[src/rtl/ccr_pkg.sv]
// Shared encodings for the condition-code register stage: flag indices, condition codes,
// update/write operation encodings and the DBcc sequencing states.
package ccr_pkg;

    localparam int unsigned FLAG_C = 0;
    localparam int unsigned FLAG_V = 1;
    localparam int unsigned FLAG_Z = 2;
    localparam int unsigned FLAG_N = 3;
    localparam int unsigned FLAG_X = 4;

    localparam logic [3:0] COND_T  = 4'h0;
    localparam logic [3:0] COND_F  = 4'h1;
    localparam logic [3:0] COND_HI = 4'h2;
    localparam logic [3:0] COND_LS = 4'h3;
    localparam logic [3:0] COND_CC = 4'h4;
    localparam logic [3:0] COND_CS = 4'h5;
    localparam logic [3:0] COND_NE = 4'h6;
    localparam logic [3:0] COND_EQ = 4'h7;
    localparam logic [3:0] COND_VC = 4'h8;
    localparam logic [3:0] COND_VS = 4'h9;
    localparam logic [3:0] COND_PL = 4'hA;
    localparam logic [3:0] COND_MI = 4'hB;
    localparam logic [3:0] COND_GE = 4'hC;
    localparam logic [3:0] COND_LT = 4'hD;
    localparam logic [3:0] COND_GT = 4'hE;
    localparam logic [3:0] COND_LE = 4'hF;

    localparam logic [1:0] UPD_NORMAL  = 2'b00;
    localparam logic [1:0] UPD_XCOPY   = 2'b01;
    localparam logic [1:0] UPD_ZSTICKY = 2'b10;
    localparam logic [1:0] UPD_LOGIC   = 2'b11;

    localparam logic [1:0] WR_MOVE = 2'b00;
    localparam logic [1:0] WR_AND  = 2'b01;
    localparam logic [1:0] WR_OR   = 2'b10;
    localparam logic [1:0] WR_EOR  = 2'b11;

    typedef enum logic [1:0] {
        StIdle = 2'b00,
        StEval = 2'b01,
        StDone = 2'b10
    } dbcc_state_t;

endpackage

[src/rtl/ccr_cond_eval.sv]
// Combinational evaluation of the sixteen 68k condition codes against a {X,N,Z,V,C} CCR.
module ccr_cond_eval
    import ccr_pkg::*;
(
    input  logic [4:0] ccr,
    input  logic [3:0] cond,
    output logic       is_true
);

    logic n, z, v, c;
    logic unused_x;

    assign n        = ccr[FLAG_N];
    assign z        = ccr[FLAG_Z];
    assign v        = ccr[FLAG_V];
    assign c        = ccr[FLAG_C];
    assign unused_x = ccr[FLAG_X];

    always_comb begin
        is_true = 1'b0;
        unique case (cond)
            COND_T:  is_true = 1'b1;
            COND_F:  is_true = 1'b0;
            COND_HI: is_true = ~c & ~z;
            COND_LS: is_true = c | z;
            COND_CC: is_true = ~c;
            COND_CS: is_true = c;
            COND_NE: is_true = ~z;
            COND_EQ: is_true = z;
            COND_VC: is_true = ~v;
            COND_VS: is_true = v;
            COND_PL: is_true = ~n;
            COND_MI: is_true = n;
            COND_GE: is_true = ~(n ^ v);
            COND_LT: is_true = n ^ v;
            COND_GT: is_true = ~z & ~(n ^ v);
            COND_LE: is_true = z | (n ^ v);
        endcase
    end

endmodule

[src/rtl/ccr_unit.sv]
// 68k CCR stage: masked Alu flag update, explicit CCR writes, condition evaluation and DBcc pipe.
// Optional shadow save/restore is built only when CCR_SAVE_EN is defined.
module ccr_unit
    import ccr_pkg::*;
#(
    parameter int unsigned BITS = 16
) (
    input  logic            clk,
    input  logic            reset,
    input  logic            alu_c,
    input  logic            alu_z,
    input  logic            alu_v,
    input  logic            alu_n,
    input  logic            upd_valid,
    input  logic [4:0]      upd_mask,
    input  logic [1:0]      upd_mode,
    input  logic            wr_valid,
    input  logic [1:0]      wr_op,
    input  logic [4:0]      wr_data,
    input  logic [3:0]      cond,
    output logic            cond_true,
    input  logic            dbcc_req,
    input  logic [BITS-1:0] dbcc_cnt_in,
    output logic            dbcc_busy,
    output logic            dbcc_ack,
    output logic            dbcc_branch,
    output logic [BITS-1:0] dbcc_cnt_out,
    output logic [4:0]      ccr,
    input  logic            save_req,
    input  logic            restore_req
);

    logic [4:0]      alu_flags;
    logic [4:0]      upd_next;
    logic [4:0]      wr_next;
    logic [4:0]      ccr_next;
    logic            dbcc_cond;
    logic            cap_true;
    logic [BITS-1:0] cap_cnt;
    logic [BITS-1:0] cnt_dec;
    dbcc_state_t     state;

    always_comb begin
        alu_flags         = '0;
        alu_flags[FLAG_X] = alu_c;
        alu_flags[FLAG_N] = alu_n;
        alu_flags[FLAG_Z] = alu_z;
        alu_flags[FLAG_V] = alu_v;
        alu_flags[FLAG_C] = alu_c;
        case (upd_mode)
            UPD_ZSTICKY: alu_flags[FLAG_Z] = ccr[FLAG_Z] & alu_z;
            UPD_LOGIC: begin
                // Logic ops never touch X, whatever the mask says.
                alu_flags[FLAG_X] = ccr[FLAG_X];
                alu_flags[FLAG_V] = 1'b0;
                alu_flags[FLAG_C] = 1'b0;
            end
            default: ;
        endcase
        upd_next = (ccr & ~upd_mask) | (alu_flags & upd_mask);

        wr_next = wr_data;
        case (wr_op)
            WR_AND:  wr_next = ccr & wr_data;
            WR_OR:   wr_next = ccr | wr_data;
            WR_EOR:  wr_next = ccr ^ wr_data;
            default: wr_next = wr_data;
        endcase
    end

`ifdef CCR_SAVE_EN
    logic [4:0] shadow;

    always_ff @(posedge clk) begin
        if (reset) begin
            shadow <= '0;
        end else if (save_req) begin
            shadow <= ccr;
        end
    end

    always_comb begin
        ccr_next = ccr;
        if (restore_req) begin
            ccr_next = shadow;
        end else if (wr_valid) begin
            ccr_next = wr_next;
        end else if (upd_valid) begin
            ccr_next = upd_next;
        end
    end
`else
    logic unused_shadow_ctl;
    assign unused_shadow_ctl = save_req ^ restore_req;

    always_comb begin
        ccr_next = ccr;
        if (wr_valid) begin
            ccr_next = wr_next;
        end else if (upd_valid) begin
            ccr_next = upd_next;
        end
    end
`endif

    always_ff @(posedge clk) begin
        if (reset) begin
            ccr <= '0;
        end else begin
            ccr <= ccr_next;
        end
    end

    ccr_cond_eval u_cond_out (
        .ccr     (ccr),
        .cond    (cond),
        .is_true (cond_true)
    );

    ccr_cond_eval u_cond_dbcc (
        .ccr     (ccr),
        .cond    (cond),
        .is_true (dbcc_cond)
    );

    assign cnt_dec = cap_cnt - BITS'(1);

    always_ff @(posedge clk) begin
        if (reset) begin
            state        <= StIdle;
            cap_true     <= 1'b0;
            cap_cnt      <= '0;
            dbcc_busy    <= 1'b0;
            dbcc_ack     <= 1'b0;
            dbcc_branch  <= 1'b0;
            dbcc_cnt_out <= '0;
        end else begin
            case (state)
                StIdle: begin
                    if (dbcc_req) begin
                        cap_true  <= dbcc_cond;
                        cap_cnt   <= dbcc_cnt_in;
                        dbcc_busy <= 1'b1;
                        state     <= StEval;
                    end
                end
                StEval: begin
                    if (cap_true) begin
                        dbcc_branch  <= 1'b0;
                        dbcc_cnt_out <= cap_cnt;
                    end else begin
                        // Falling out of the loop when the counter wraps to -1.
                        dbcc_branch  <= (cnt_dec != '1);
                        dbcc_cnt_out <= cnt_dec;
                    end
                    dbcc_ack <= 1'b1;
                    state    <= StDone;
                end
                StDone: begin
                    dbcc_ack  <= 1'b0;
                    dbcc_busy <= 1'b0;
                    state     <= StIdle;
                end
                default: state <= StIdle;
            endcase
        end
    end

endmodule

[config.mk]
export PLATFORM = asap7
export DESIGN_NAME = ccr_unit
export DESIGN_NICKNAME = d
export VERILOG_FILES = /design/src/rtl/ccr_pkg.sv /design/src/rtl/ccr_cond_eval.sv /design/src/rtl/ccr_unit.sv
export SDC_FILE = /design/constraint.sdc
export NUM_CORES = 1
export LEC_CHECK = 0
export BUFFER_PORTS_ARGS = -buffer_cell BUFx2_ASAP7_75t_R
export CELL_PAD_IN_SITES_DETAIL_PLACEMENT = 1
export CELL_PAD_IN_SITES_GLOBAL_PLACEMENT = 1
export CORE_MARGIN = 2
export CORE_UTILIZATION = 38
export CORNER = WC
export CTS_CLUSTER_SIZE = 12
export DETAILED_ROUTE_END_ITERATION = 7
export PLACE_DENSITY_LB_ADDON = 0.1
export RECOVER_POWER = 100
export SETUP_SLACK_MARGIN = 40.0
export SLEW_MARGIN = 15
export SYNTH_ARGS = -nofsm -noshare
export SYNTH_HDL_FRONTEND = slang
export SYNTH_SLANG_ARGS = --single-unit
export TNS_END_PERCENT = 20
[constraint.sdc]
# times in ps, capacitances in fF
create_clock -name clk -period 340 [get_ports clk]
set_input_delay 34 -clock clk [delete_from_list [all_inputs] [get_ports clk]]
set_output_delay 34 -clock clk [all_outputs]
set_load 10 [all_outputs]
# ---- After elaboration in Yosys (flattened, before gate mapping)
# Index checks and enable logic that the tools add are counted.
dict set report totals {
  inputBits 45
  latchBits 0
  n_memories 0
  ramBits 0
  mem_bits_ro 0
  regBits 43
  out_inout_bits 25
}
dict set report op_classes {
  n_eq_ne 24
  n_mux 14
  n_shift 0
  reduce_logical 7
  n_addsub 1
  mul 0
  div 0
  n_bitwise 18
  n_lt_le_gt_ge 0
}
# cell count
set op_table {}
lappend op_table {{$eq A4 B4 Y1 const B} 8}
lappend op_table {{$eq A4 B3 Y1 const B} 4}
lappend op_table {{$mux W16} 1}
lappend op_table {{$ne A16 B16 Y1 const B} 1}
lappend op_table {{$pmux W1 S16} 1}
lappend op_table {{$sub A16 B1 Y16 const B} 1}
lappend op_table {{$and A5 B5 Y5} 3}
lappend op_table {{$pmux W5 S3} 1}
lappend op_table {{$eq A2 B2 Y1 const B} 5}
lappend op_table {{$mux W5} 2}
lappend op_table {{$or A5 B5 Y5} 2}
lappend op_table {{$eq A4 B2 Y1 const B} 2}
lappend op_table {{$reduce_bool A2 Y1} 3}
lappend op_table {{$not A1 Y1} 5}
lappend op_table {{$not A5 Y5} 1}
lappend op_table {{$xor A5 B5 Y5} 1}
lappend op_table {{$eq A2 B1 Y1 const B} 2}
lappend op_table {{$eq A4 B1 Y1 const B} 1}
lappend op_table {{$logic_not A4 Y1} 1}
lappend op_table {{$mux W1} 4}
lappend op_table {{$mux W2} 2}
lappend op_table {{$pmux W1 S2} 2}
lappend op_table {{$pmux W2 S2} 1}
lappend op_table {{$reduce_and A2 Y1} 2}
lappend op_table {{other kinds (5)} 8}

# ---- Depth between registers and ports, before layout
# Gate-level depths: netlist of run 1.
dict set report logic_depth {
  ltp_word 6
  depth_mapped 7
}

# ---- Modules after synthesis
# From an unflattened synthesis of run 1, not the netlist that was laid out.
dict set report unflattened {
  cells_unflattened 330
  area_unflattened_um2 40.124
}
# module n_inst cells_each area_per_inst_um2 seq_area_each_um2
set by_module_without_submodules {}
lappend by_module_without_submodules {ccr_unit 1 286 35.575 12.539}
lappend by_module_without_submodules {ccr_cond_eval 2 22 2.274 0.000}

# ---- Worst setup path after synthesis of run 1
# No wires, ideal clock.
dict set report synth_path {
  path_type {reg2out}
  startpoint {reg ccr[1]}
  endpoint {out cond_true}
  setup_slack_ps -91.4
  path_buffers 0
  t_arrival_ps 397.4
  stages_incl_launch_ff 6
  t_required_ps 306.0
  path_cell_list {DFFHQNx1 -> INVx1 -> OA22x2 -> OA22x2 -> AND4x1 -> OR2x2}
}
dict set report synth_between {
  elab_chain_len 4
  elab_cells_between_ends 6
  cone_classes {mux (1); bitwise (5)}
}
# item line
set synth_lines {}
lappend synth_lines {{from (decl)} ccr_unit.sv:28} ;# output logic [4:0] ccr,
lappend synth_lines {{from (signal assigned)} ccr_unit.sv:110} ;# ccr <= ccr_next;
lappend synth_lines {{$xor A1 B1 Y1} -}
lappend synth_lines {{$not A1 Y1} {ccr_cond_eval.sv:34, ccr_cond_eval.sv:36}}
lappend synth_lines {{$and A1 B1 Y1} ccr_cond_eval.sv:36} ;# COND_GT: is_true = ~z & ~(n ^ v);
lappend synth_lines {{$pmux W1 S16 *} ccr_cond_eval.sv:21} ;# unique case (cond)
lappend synth_lines {{to (decl)} ccr_unit.sv:21} ;# output logic cond_true,
# Every way passes the cells marked *; elsewhere a longest branch is shown, timed or not.

# ---- Final worst setup path of run 1
dict set report layout_path {
  startpoint {reg ccr[3]}
  endpoint {out cond_true}
}
# The elaborated chain is that of the path after synthesis.

==> results by group, run 1 <==
Clock tree
  • Clk root buf: BUFx2
  • Later-pin clock latency in the skew report: 84 ps
  • Clk buf depth: 2
  • Number of H-tree levels: 2
  • Worst-path clk slew: 67 ps
  • Total CTS buffers: 5
  • CTS sink cnt: 43
  • CTS tree: built

Power
  • Internal power: approximately 210 uW
  • LEAKAGE: 0.633 uW
  • Switching share of total power: 33.8%
  • Clk pwr share: between 10% and 20%
  • Power Density: about 6600 mW/mm^2
  • Final Power: about 320 uW
  • Sequential fraction of design power: 41.7%
  • Net Sw Power: 109 uW
  • Comb pwr share: 39.5%
  • Peak VDD IR: 1820 uV

Logic synthesis
  • Number of synthesis warnings: 1
  • Commonest cells in the netlist: 43 x DFFHQNx1, 37 x INVx1, 34 x BUFx2
  • Yosys reg bits: 43
  • Area contributors post-synth: DFFHQNx1 34%, OA211x2 8.2%, BUFx2 6.7%, NAND2x1 5.7%, AO21x1 4.5%
  • Register area share after synthesis: 33.8%
  • Syn Area/Cell: 0.122 um^2
  • Post-synth ARST share: 0%
  • Syn Nets: 349
  • Cells after Synth: ~300
  • Cell accounting for the most synthesized area: DFFHQNx1
  • Top FF cell, synth: DFFHQNx1
  • Mapped cell area: 37.1 um^2
  • Yosys cell types: 33
  • Synth top area share: 33.8%
  • Count leader, synth: DFFHQNx1

Drt
  • DRT Pass-1 Iters: 2
  • Detailed Route WL: ~900 um
  • Drt first-iter violations: 51
  • M3 wire length: between 400 and 500 um
  • Wire per inst: approximately 1.8 um
  • Mean number of vias per cell: 6.11
  • M4 wire len: between 80 and 90 um
  • Antenna-violating nets left: 0
  • # DRC: 0
  • M2 wire length: about 350 um
  • Via Count: 2962

STA
  • FMAX: 2.15 GHz
  • Final WS setup: -124 ps
  • RSZ-0062 raised after global routing: yes
  • Final setup violation count: 30
  • Setup Skew: about 9.1 ps
  • Slew Viols, Final: 0
  • Setup tns final: -538 ps
  • Min cycle time layout: 464 ps
  • Slew @ Worst Pin: 111 ps
  • Final Hold Fails: 0
  • Crit share post-route: 136%
  • Slew margin rel.: 65.2%

Placement
  • Setup slack at placement: -47.4 ps
  • GPL Wtd Cong: 0.529
  • IO Port Bufs: 67
  • DP HPWL: around 670 um
  • Inst Count DP: 441
  • Cell Area, Placed: 44.1 um^2

Cells and area
  • ANT cells: 0
  • Ratio of cells with drive above 1 in the final layout: 55.9%
  • Area growth, synth to finish: 32.8%
  • Fin cells: a little under 500
  • Fin nets: 459
  • Fillers: between 700 and 800
  • Final instance area: 49.3 um^2

Run
  • Max-capacitance violation count: 0

Worst setup path
  • Critical path endpoint category: output pin
  • Critical path required time: 306 ps
  • Crit path max fanout: 3
  • Critical path's largest stage delay: 100 ps
  • WS Path Type: flip-flop to output pin
  • Crit path arrival time: about 430 ps
  • CP Launch Type: flip-flop
  • Max stage delay cell, worst path: DFFHQNx1
  • CP Cell Sequence: BUFx3, NAND2x1, OA211x2, OA22x2, AND4x1, OR2x6, BUFx12f

GRT
  • Busiest layer in global routing: M2
  • Largest net degree at the start of global routing: 30
  • M4 usage: 3.11%
  • Vias in the first global route: 2866
  • Global-route wire length before repair: approximately 1400 um
  • Total GRT Usage: 5.50%
  • Global route overflow: 0
  • Grt M3 use: 10.6%
  • M2 Use GR: 11.2%

Floorplanning
  • Site row count: 35
  • I/O pin cnt: 70
  • Vert. Die Dim: 13.9 um
  • Die footprint: 193 um^2
  • Die W: 13.9 um
  • Core area: 92.4 um^2
  • Initial Util: 40.2%

Run status
  • Failing checks: negative setup slack
  • Status: complete, but fails checks

Worst hold path
  • Hold crit path type: input port to flip-flop
[power by group through the flow]
stage	Sequential, uW	Combinational [uW]	Clock [uW]
detailed placement	139	109	0
CTS	135	126	62.0
finish	135	128	60.7
floorplan	141	85.7	0
global route	135	134	64.3
global placement	139	109	0
[final cells by class]
type / count / area [um^2] / share of cell area (%)
repair buffers: 141 / 11.8 / 23.9
multi-input cells: 185 / 20.5 / 41.5
well taps: 70 / 2.04 / 4.14
flip-flops and latches: 43 / 12.5 / 25.5
clock buffers: 6 / 0.481 / 0.977
inverters: 38 / 1.81 / 3.67
clock inverters: 2 / 0.190 / 0.385
[placed cells by master (no fill, tap or decap), drive strengths merged, types with 4 or more instances in the layout]
master  netlist  final
XOR2          4      4
AO21         19     19
AND4         10     10
INV          38     40
AOI21         4      4
AND3         17     17
DFFHQN       43     43
AND2         20     20
OR3          12     12
NAND2        24     24
NOR2         10     10
XNOR2         9      9
OA211        26     26
OA21          6      6
BUF          39    147
AO221         4      4
[per-layer routing]
metal	part of all wire, %	vias up
M1	-	1225
M2	39	1554
M3	47	143
M4	9.6	40
M5	5.0	0
M6	0	0
M7	0	-
[registers in the layout, indices dropped and copies added (netlist names)]
name / cells
dbcc_ack: 1
dbcc_branch: 1
cap_cnt: 16
dbcc_cnt_out: 16
state: 2
ccr: 5
cap_true: 1
dbcc_busy: 1
[timing repair]
item / in CTS / in global routing
gates cloned: 1 / 0
gates resized for setup: 49 / 25
setup buffers: 9 / 7
pin swaps: 14 / 13
hold endpoints to repair: 18 / 1
hold buffers: 18 / 1
endpoints found under the setup margin: 43 / 56
[worst max-delay path, delay by kind of cell, from the launching register on]
kind            cells  cell delay, ps
compound gates      2              97
simple gates        3              83
flops               1             100
buf+inv             2              65
[logic make-up (layout without fill, tap and decap cells)]
kind of cell	Yosys count	count (layout)	synth area share (%)
simple gates	101	102	26.2
buf+inv	77	187	12.9
compound gates	69	69	21.0
flops	43	43	33.8
xor+xnor	13	13	5.78
fa+ha+maj	1	1	0.354
[worst paths after layout]
path / from / slack (ps) / depth (start not counted) / to
worst max-delay path: ccr[3]$_SDFFE_PP0P_ / -124 / 7 / cond_true
worst min-delay path: dbcc_req / 4 / 4 / dbcc_busy$_SDFFE_PP0P_
worst max register to register: ccr[3]$_SDFFE_PP0P_ / -51 / 8 / cap_true$_SDFFE_PP0P_
worst min register to register: dbcc_busy$_SDFFE_PP0P_ / 101 / 2 / dbcc_busy$_SDFFE_PP0P_
[stage by stage]
step                hold WS, ps  utilization (%)
global route              0.906             53.3
floorplan                  29.3                -
CTS                        1.31             52.6
detailed placement         79.6             47.8
global placement           80.0             47.8
finish                     4.23             53.3
Power figures use the tool's default switching activity.
==> inputs of run 2 (changes only) <==
==> constraint.sdc (replaced) <==
# times in ps, capacitances in fF
create_clock -name clk -period 340 [get_ports clk]
set_input_delay 17 -clock clk [delete_from_list [all_inputs] [get_ports clk]]
set_output_delay 17 -clock clk [all_outputs]
set_load 10 [all_outputs]
==> results by group, run 2 (synthesized netlist as in run 1, its figures left out) <==
Floorplanning
  • Core area: 92.4 um^2 (unchanged)
  • I/O pin cnt: 70 (unchanged)
  • Initial Util: 40.2% (unchanged)
  • Site row count: 35 (unchanged)
  • Vert. Die Dim: 13.9 um (unchanged)
  • Die footprint: 193 um^2 (unchanged)
  • Die W: 13.9 um (unchanged)

Worst setup path
  • Most Frequent Cell on Critical Path: OR2x2
  • Setup crit start: ccr[3]$_SDFFE_PP0P_
  • R2R Setup Slk: -37 ps (+14 ps)
  • Worst flop-to-flop path startpoint: ccr[1]$_SDFFE_PP0P_
  • CP Launch Type: flip-flop
  • Critical path's largest stage delay: 108 ps (+8 ps)
  • Critical path required time: 323 ps (+17 ps)
  • Critical path endpoint category: output pin
  • Crit path max fanout: 4 (+1)
  • CP delay by family, top: simple AND/OR/NAND/NOR gates
  • Crit path buf inv count: 1 (-1)
  • Crit path arrival time: 423 ps (-7 ps)
  • CP Cell Sequence: OR2x2, OA211x2, OA22x2, AND4x1, OR2x2, BUFx6f
  • WS Path Type: flip-flop to output pin
  • Max stage delay cell, worst path: DFFHQNx1

Power
  • LEAKAGE: 0.618 uW (-2.4%)
  • Peak VDD IR: 2080 uV (+14%)
  • Power Density: 6290 mW/mm^2 (-3.9%)
  • Final Power: 307 uW (-4.8%)

Placement
  • Cell Area, Placed: 43.8 um^2 (-0.76%)
  • GPL Wtd Cong: 0.536 (+1.2%)
  • DP HPWL: 664 um (-0.32%)
  • IO Port Bufs: 67 (unchanged)

Cells and area
  • ANT cells: 0 (unchanged)
  • Fin nets: 463 (+0.87%)
  • Top flop regs: cap_cnt (16), dbcc_cnt_out (16), ccr (5)
  • Most frequent cells in the layout: 130 x BUFx2, 43 x DFFHQNx1, 34 x INVx1, 26 x OA211x2, 23 x NAND2x1
  • Area growth, synth to finish: 31.6%
  • Final instance area: 48.8 um^2 (-0.89%)
  • Final core occ: 52.9% (-0.47 points)
  • Ratio of cells with drive above 1 in the final layout: 55.6% (-0.27 points)
  • Commonest non-fill, non-tap cell in the layout: BUFx2

Clock tree
  • CTS sink cnt: 43 (unchanged)
  • CTS tree: built
  • Clk root buf: BUFx2
  • Worst-path clk slew: 54 ps (-13 ps)
  • Total CTS buffers: 5 (unchanged)
  • Later-pin clock latency in the skew report: 80 ps (-4 ps)
  • Clk buf depth: 2 (unchanged)
  • Number of H-tree levels: 2 (unchanged)

STA
  • Slew @ Worst Pin: 115 ps (+3.37 ps)
  • Slew Viols, Final: 0 (unchanged)
  • Final Hold Fails: 0 (unchanged)
  • Setup Skew: 7.45 ps (-1.63 ps)
  • Final setup violation count: 23 (-23%)
  • RSZ-0062 raised after global routing: yes
  • Min cycle time layout: 440 ps (-23.8 ps)
  • Slew margin rel.: 64.2% (-1.1 points)
  • FMAX: 2.27 GHz (+5.4%)
  • Crit share post-route: 130% (-7.0 points)
  • Final WS setup: -100 ps (+23.8 ps)

Drt
  • Drt first-iter violations: 56 (+9.8%)
  • M2 wire length: 332 um (-3.8%)
  • M4 wire len: 97 um (+13%)
  • Wire per inst: 1.83 um (-0.97%)
  • Via Count: 2950 (-0.41%)
  • M3 wire length: 418 um (+0.48%)
  • # DRC: 0 (unchanged)
  • Detailed Route WL: 889 um (-0.56%)
  • DRT Pass-1 Iters: 3 (+1)
  • Mean number of vias per cell: 6.06 (-0.81%)
  • Antenna-violating nets left: 0 (unchanged)

GRT
  • Total GRT Usage: 5.54% (+0.041 points)
  • Largest net degree at the start of global routing: 27 (-10%)
  • Global-route wire length before repair: 1410 um (+1.5%)
  • Global route overflow: 0 (unchanged)
  • Vias in the first global route: 2935 (+2.4%)

Run status
  • Status: complete, but fails checks
  • Failing checks: negative setup slack

Worst hold path
  • HP Start: dbcc_cnt_in[15]
  • Hold crit path type: input port to flip-flop

Run
  • Max-capacitance violation count: 0 (unchanged)
run 2: worst paths after layout:
kind	to	depth (start not counted)
worst max-delay path	cond_true	6
worst max register to register	cap_true$_SDFFE_PP0P_	8
worst min-delay path	cap_cnt[15]$_SDFFE_PP0P_	3
worst min register to register	dbcc_busy$_SDFFE_PP0P_	2
run 2: through the flow:
stage / setup TNS [ps] / instances / hold slack [ps] / setup slack (ps)
after floorplan: -441 / 304 / 12.3 / -38.0
after global placement: -86.5 / 438 / 60.5 / -20.2
after detailed placement: -126 / 438 / 60.1 / -27.1
after CTS: -335 / 468 / 1.14 / -107
after global routing: -703 / 487 / -0.0704 / -117
final: -387 / 487 / 5.96 / -100
run 2: worst reg2reg max path: cells and delay by family, from the launching register on:
kind / cells / stage delay, ps
flip-flops: 1 / 101
AO/OA/AOI/OAI: 3 / 101
buffers and inverters: 4 / 116
AND/OR/NAND/NOR: 1 / 45
run 2: power breakdown:
group,switching [uW],internal [uW]
Combinational,60.4,62.4
Sequential,6.05,129
Clock,35.0,14.1
Total,101,205
run 2: layout make-up:
| type | count | area (um^2) |
|---|---|---|
| Fill cell | 706 | 43.5 |
| Multi-Input combinational cell | 185 | 20.4 |
| Sequential cell | 43 | 12.5 |
| Timing Repair Buffer | 145 | 11.7 |
| Tap cell | 70 | 2.04 |
| Inverter | 38 | 1.75 |
| Clock buffer | 6 | 0.437 |
run 2: what timing repair did:
action                                  4_1_cts  5_1_grt
gates resized for setup                      34       14
hold endpoints to repair                     23       13
pin swaps                                    25       12
cloned                                        1        0
hold buffers                                 21       13
setup buffers                                 2        6
endpoints found under the setup margin       40       42
run 2: routing by layer:
layer	track usage [%]	share of wire, %
M2	10.9	37
M3	10.9	47
M4	3.31	11
M5	2.10	4.6
M6	0	0
M7	0	0
==> inputs of run 3 (changes only) <==
--- a/config.mk
+++ b/config.mk
@@ -5,7 +5,7 @@
 export SDC_FILE = /design/constraint.sdc
 export NUM_CORES = 1
 export LEC_CHECK = 0
-export BUFFER_PORTS_ARGS = -buffer_cell BUFx2_ASAP7_75t_R
+export BUFFER_PORTS_ARGS = -buffer_cell BUFx4_ASAP7_75t_R
 export CELL_PAD_IN_SITES_DETAIL_PLACEMENT = 1
 export CELL_PAD_IN_SITES_GLOBAL_PLACEMENT = 1
 export CORE_MARGIN = 2
@@ -13,8 +13,9 @@
 export CORNER = WC
 export CTS_CLUSTER_SIZE = 12
 export DETAILED_ROUTE_END_ITERATION = 7
-export PLACE_DENSITY_LB_ADDON = 0.1
+export PLACE_DENSITY = 0.76
 export RECOVER_POWER = 100
+export REMOVE_ABC_BUFFERS = 1
 export SETUP_SLACK_MARGIN = 40.0
 export SLEW_MARGIN = 15
 export SYNTH_ARGS = -nofsm -noshare
==> results by group, run 3 (synthesized netlist as in run 1, its figures left out) <==
Worst hold path
  • WHS Endpoint: state[1]$_SDFFE_PP0P_
  • Hold Path Stages: 4 (+1)
  • HP Start: reset
  • Hold crit path type: input port to flip-flop

Worst setup path
  • Critical path endpoint category: output pin
  • Critical path required time: 323 ps (about the same)
  • Setup crit start: ccr[1]$_SDFFE_PP0P_
  • R2R depth: 9 (+1)
  • Reg-to-Reg End: cap_true$_SDFFE_PP0P_
  • Crit path arrival time: 431 ps (+8 ps)
  • WS Path Type: flip-flop to output pin
  • CP Launch Type: flip-flop
  • R2R Setup Slk: -67 ps (-30 ps)
  • Crit path max fanout: 4 (unchanged)
  • Max stage delay cell, worst path: DFFHQNx1
  • Most Frequent Cell on Critical Path: OR2x2
  • Critical path's largest stage delay: 108 ps (about the same)
  • Worst flop-to-flop path startpoint: ccr[3]$_SDFFE_PP0P_
  • CP Cell Sequence: OR2x2, OA211x2, OA22x2, AND4x1, OR2x2, BUFx6f

Run
  • Max-capacitance violation count: 0 (unchanged)

STA
  • Setup tns final: -288 ps (+98.5 ps)
  • Min Hold Slack: 4.95 ps (-1.01 ps)
  • Min cycle time layout: 448 ps (+7.79 ps)
  • Crit share post-route: 132% (+2.3 points)
  • Slew margin rel.: 73.3% (+9.1 points)
  • Slew Viols, Final: 0 (unchanged)
  • Slew @ Worst Pin: 85.5 ps (-29.2 ps)
  • Final WS setup: -108 ps (-7.79 ps)
  • Final Hold Fails: 0 (unchanged)
  • Setup Skew: 9.59 ps (+2.14 ps)
  • RSZ-0062 raised after global routing: yes
  • FMAX: 2.23 GHz (-1.7%)
  • Final setup violation count: 11 (-52%)

Cells and area
  • FF/Latch Area: 12.5 um^2 (unchanged)
  • Final core occ: 53.1% (+0.25 points)
  • Final instance area: 49.1 um^2 (+0.48%)
  • Fin cells: 476 (-2.3%)
  • Ratio of cells with drive above 1 in the final layout: 54.4% (-1.2 points)
  • Most frequent cells in the layout: 75 x BUFx2, 43 x DFFHQNx1, 42 x BUFx4, 34 x INVx1, 26 x OA211x2
  • Area growth, synth to finish: 32.3%
  • Fillers: 664 (-5.9%)
  • Top flop regs: cap_cnt (16), dbcc_cnt_out (16), ccr (5)
  • ANT cells: 0 (unchanged)
  • Multi-input gate area: 20.0 um^2 (-1.7%)
  • Fin nets: 450 (-2.8%)
  • Commonest non-fill, non-tap cell in the layout: BUFx2

Floorplanning
  • Site row count: 35 (unchanged)
  • I/O pin cnt: 70 (unchanged)
  • Initial Util: 40.2% (unchanged)
  • Die W: 13.9 um (unchanged)
  • Core area: 92.4 um^2 (unchanged)
  • Die footprint: 193 um^2 (unchanged)
  • Vert. Die Dim: 13.9 um (unchanged)

GRT
  • Global-route wire length before repair: 1370 um (-2.8%)
  • Total GRT Usage: 5.38% (-0.17 points)
  • Vias in the first global route: 2906 (-0.99%)
  • Largest net degree at the start of global routing: 27 (unchanged)
  • Global route overflow: 0 (unchanged)

Power
  • Peak VDD IR: 1750 uV (-16%)
  • LEAKAGE: 0.635 uW (+2.7%)
  • Power Density: 6580 mW/mm^2 (+4.6%)

Clock tree
  • Total CTS buffers: 5 (unchanged)
  • Clk buf depth: 2 (unchanged)
  • Later-pin clock latency in the skew report: 85 ps (+4 ps)
  • CTS tree: built
  • CTS sink cnt: 43 (unchanged)
  • Clk root buf: BUFx2
  • Number of H-tree levels: 2 (unchanged)
  • Worst-path clk slew: 63 ps (+9 ps)

Drt
  • Drt first-iter violations: 51 (-8.9%)
  • Wire per inst: 1.84 um (+0.81%)
  • Antenna-violating nets left: 0 (unchanged)
  • Mean number of vias per cell: 6.11 (+0.89%)
  • # DRC: 0 (unchanged)
  • Via Count: 2909 (-1.4%)
  • DRT Pass-1 Iters: 4 (+1)
  • Detailed Route WL: 876 um (-1.5%)

Placement
  • Inst Count DP: 439 (+0.23%)
  • IO Port Bufs: 67 (unchanged)
  • DP HPWL: 667 um (+0.47%)
  • GPL Wtd Cong: 0.532 (-0.71%)
  • Cell Area, Placed: 45.8 um^2 (+4.6%)

Run status
  • Failing checks: negative setup slack
  • Status: complete, but fails checks
run 3: how the worst max path moves through the flow:
stage	endpoint	cells after the start	slack, ps
after floorplan	cond_true	5	-74
after global placement	cond_true	6	-20
after detailed placement	cond_true	6	-24
after CTS	cond_true	6	-106
after global routing	cond_true	7	-127
final	cond_true	6	-108
run 3: critical path: cells and delay by family (launching register included):
family / cells / cell delay (ps)
AND/OR/NAND/NOR: 3 / 111
flip-flops: 1 / 108
AO/OA/AOI/OAI: 2 / 92
buffers and inverters: 1 / 35
run 3: repair_timing:
| action | 4_1_cts | 5_1_grt |
|---|---|---|
| endpoints found under the setup margin | 42 | 41 |
| hold endpoints to repair | 23 | 1 |
| resized for setup | 37 | 10 |
| hold buffers | 21 | 1 |
| setup buffers | 5 | 2 |
| pin swaps | 29 | 13 |
run 3: area by class of cell:
type | instances | share of cell area [%]
clock buffers | 6 | 1.16
clock inverters | 2 | 0.357
inverters | 38 | 3.60
multi-input cells | 184 | 40.8
flip-flops and latches | 43 | 25.6
well taps | 70 | 4.16
repair buffers | 133 | 24.4
run 3: power by group:
group          switching, uW  internal (uW)  total [uW]
sequential              5.05            129         134
clock                   40.6           24.3        64.9
combinational           60.2           63.5         124
total                    106            217         323
run 3: per-layer routing:
metal,up-vias,global-route usage [%],wire length (um)
M1,1203,-,-
M2,1547,9.47,300
M3,124,11.3,432
M4,35,3.39,101
M5,0,2.08,42
M6,0,0,0
M7,-,0,0
run 3: per-stage QoR:
step,power [uW],setup slack (ps)
4_1_cts,327,-106
2_1_floorplan,216,-74.4
5_1_grt,334,-127
3_5_place_dp,254,-23.6
3_3_place_gp,253,-19.8
6_report,323,-108
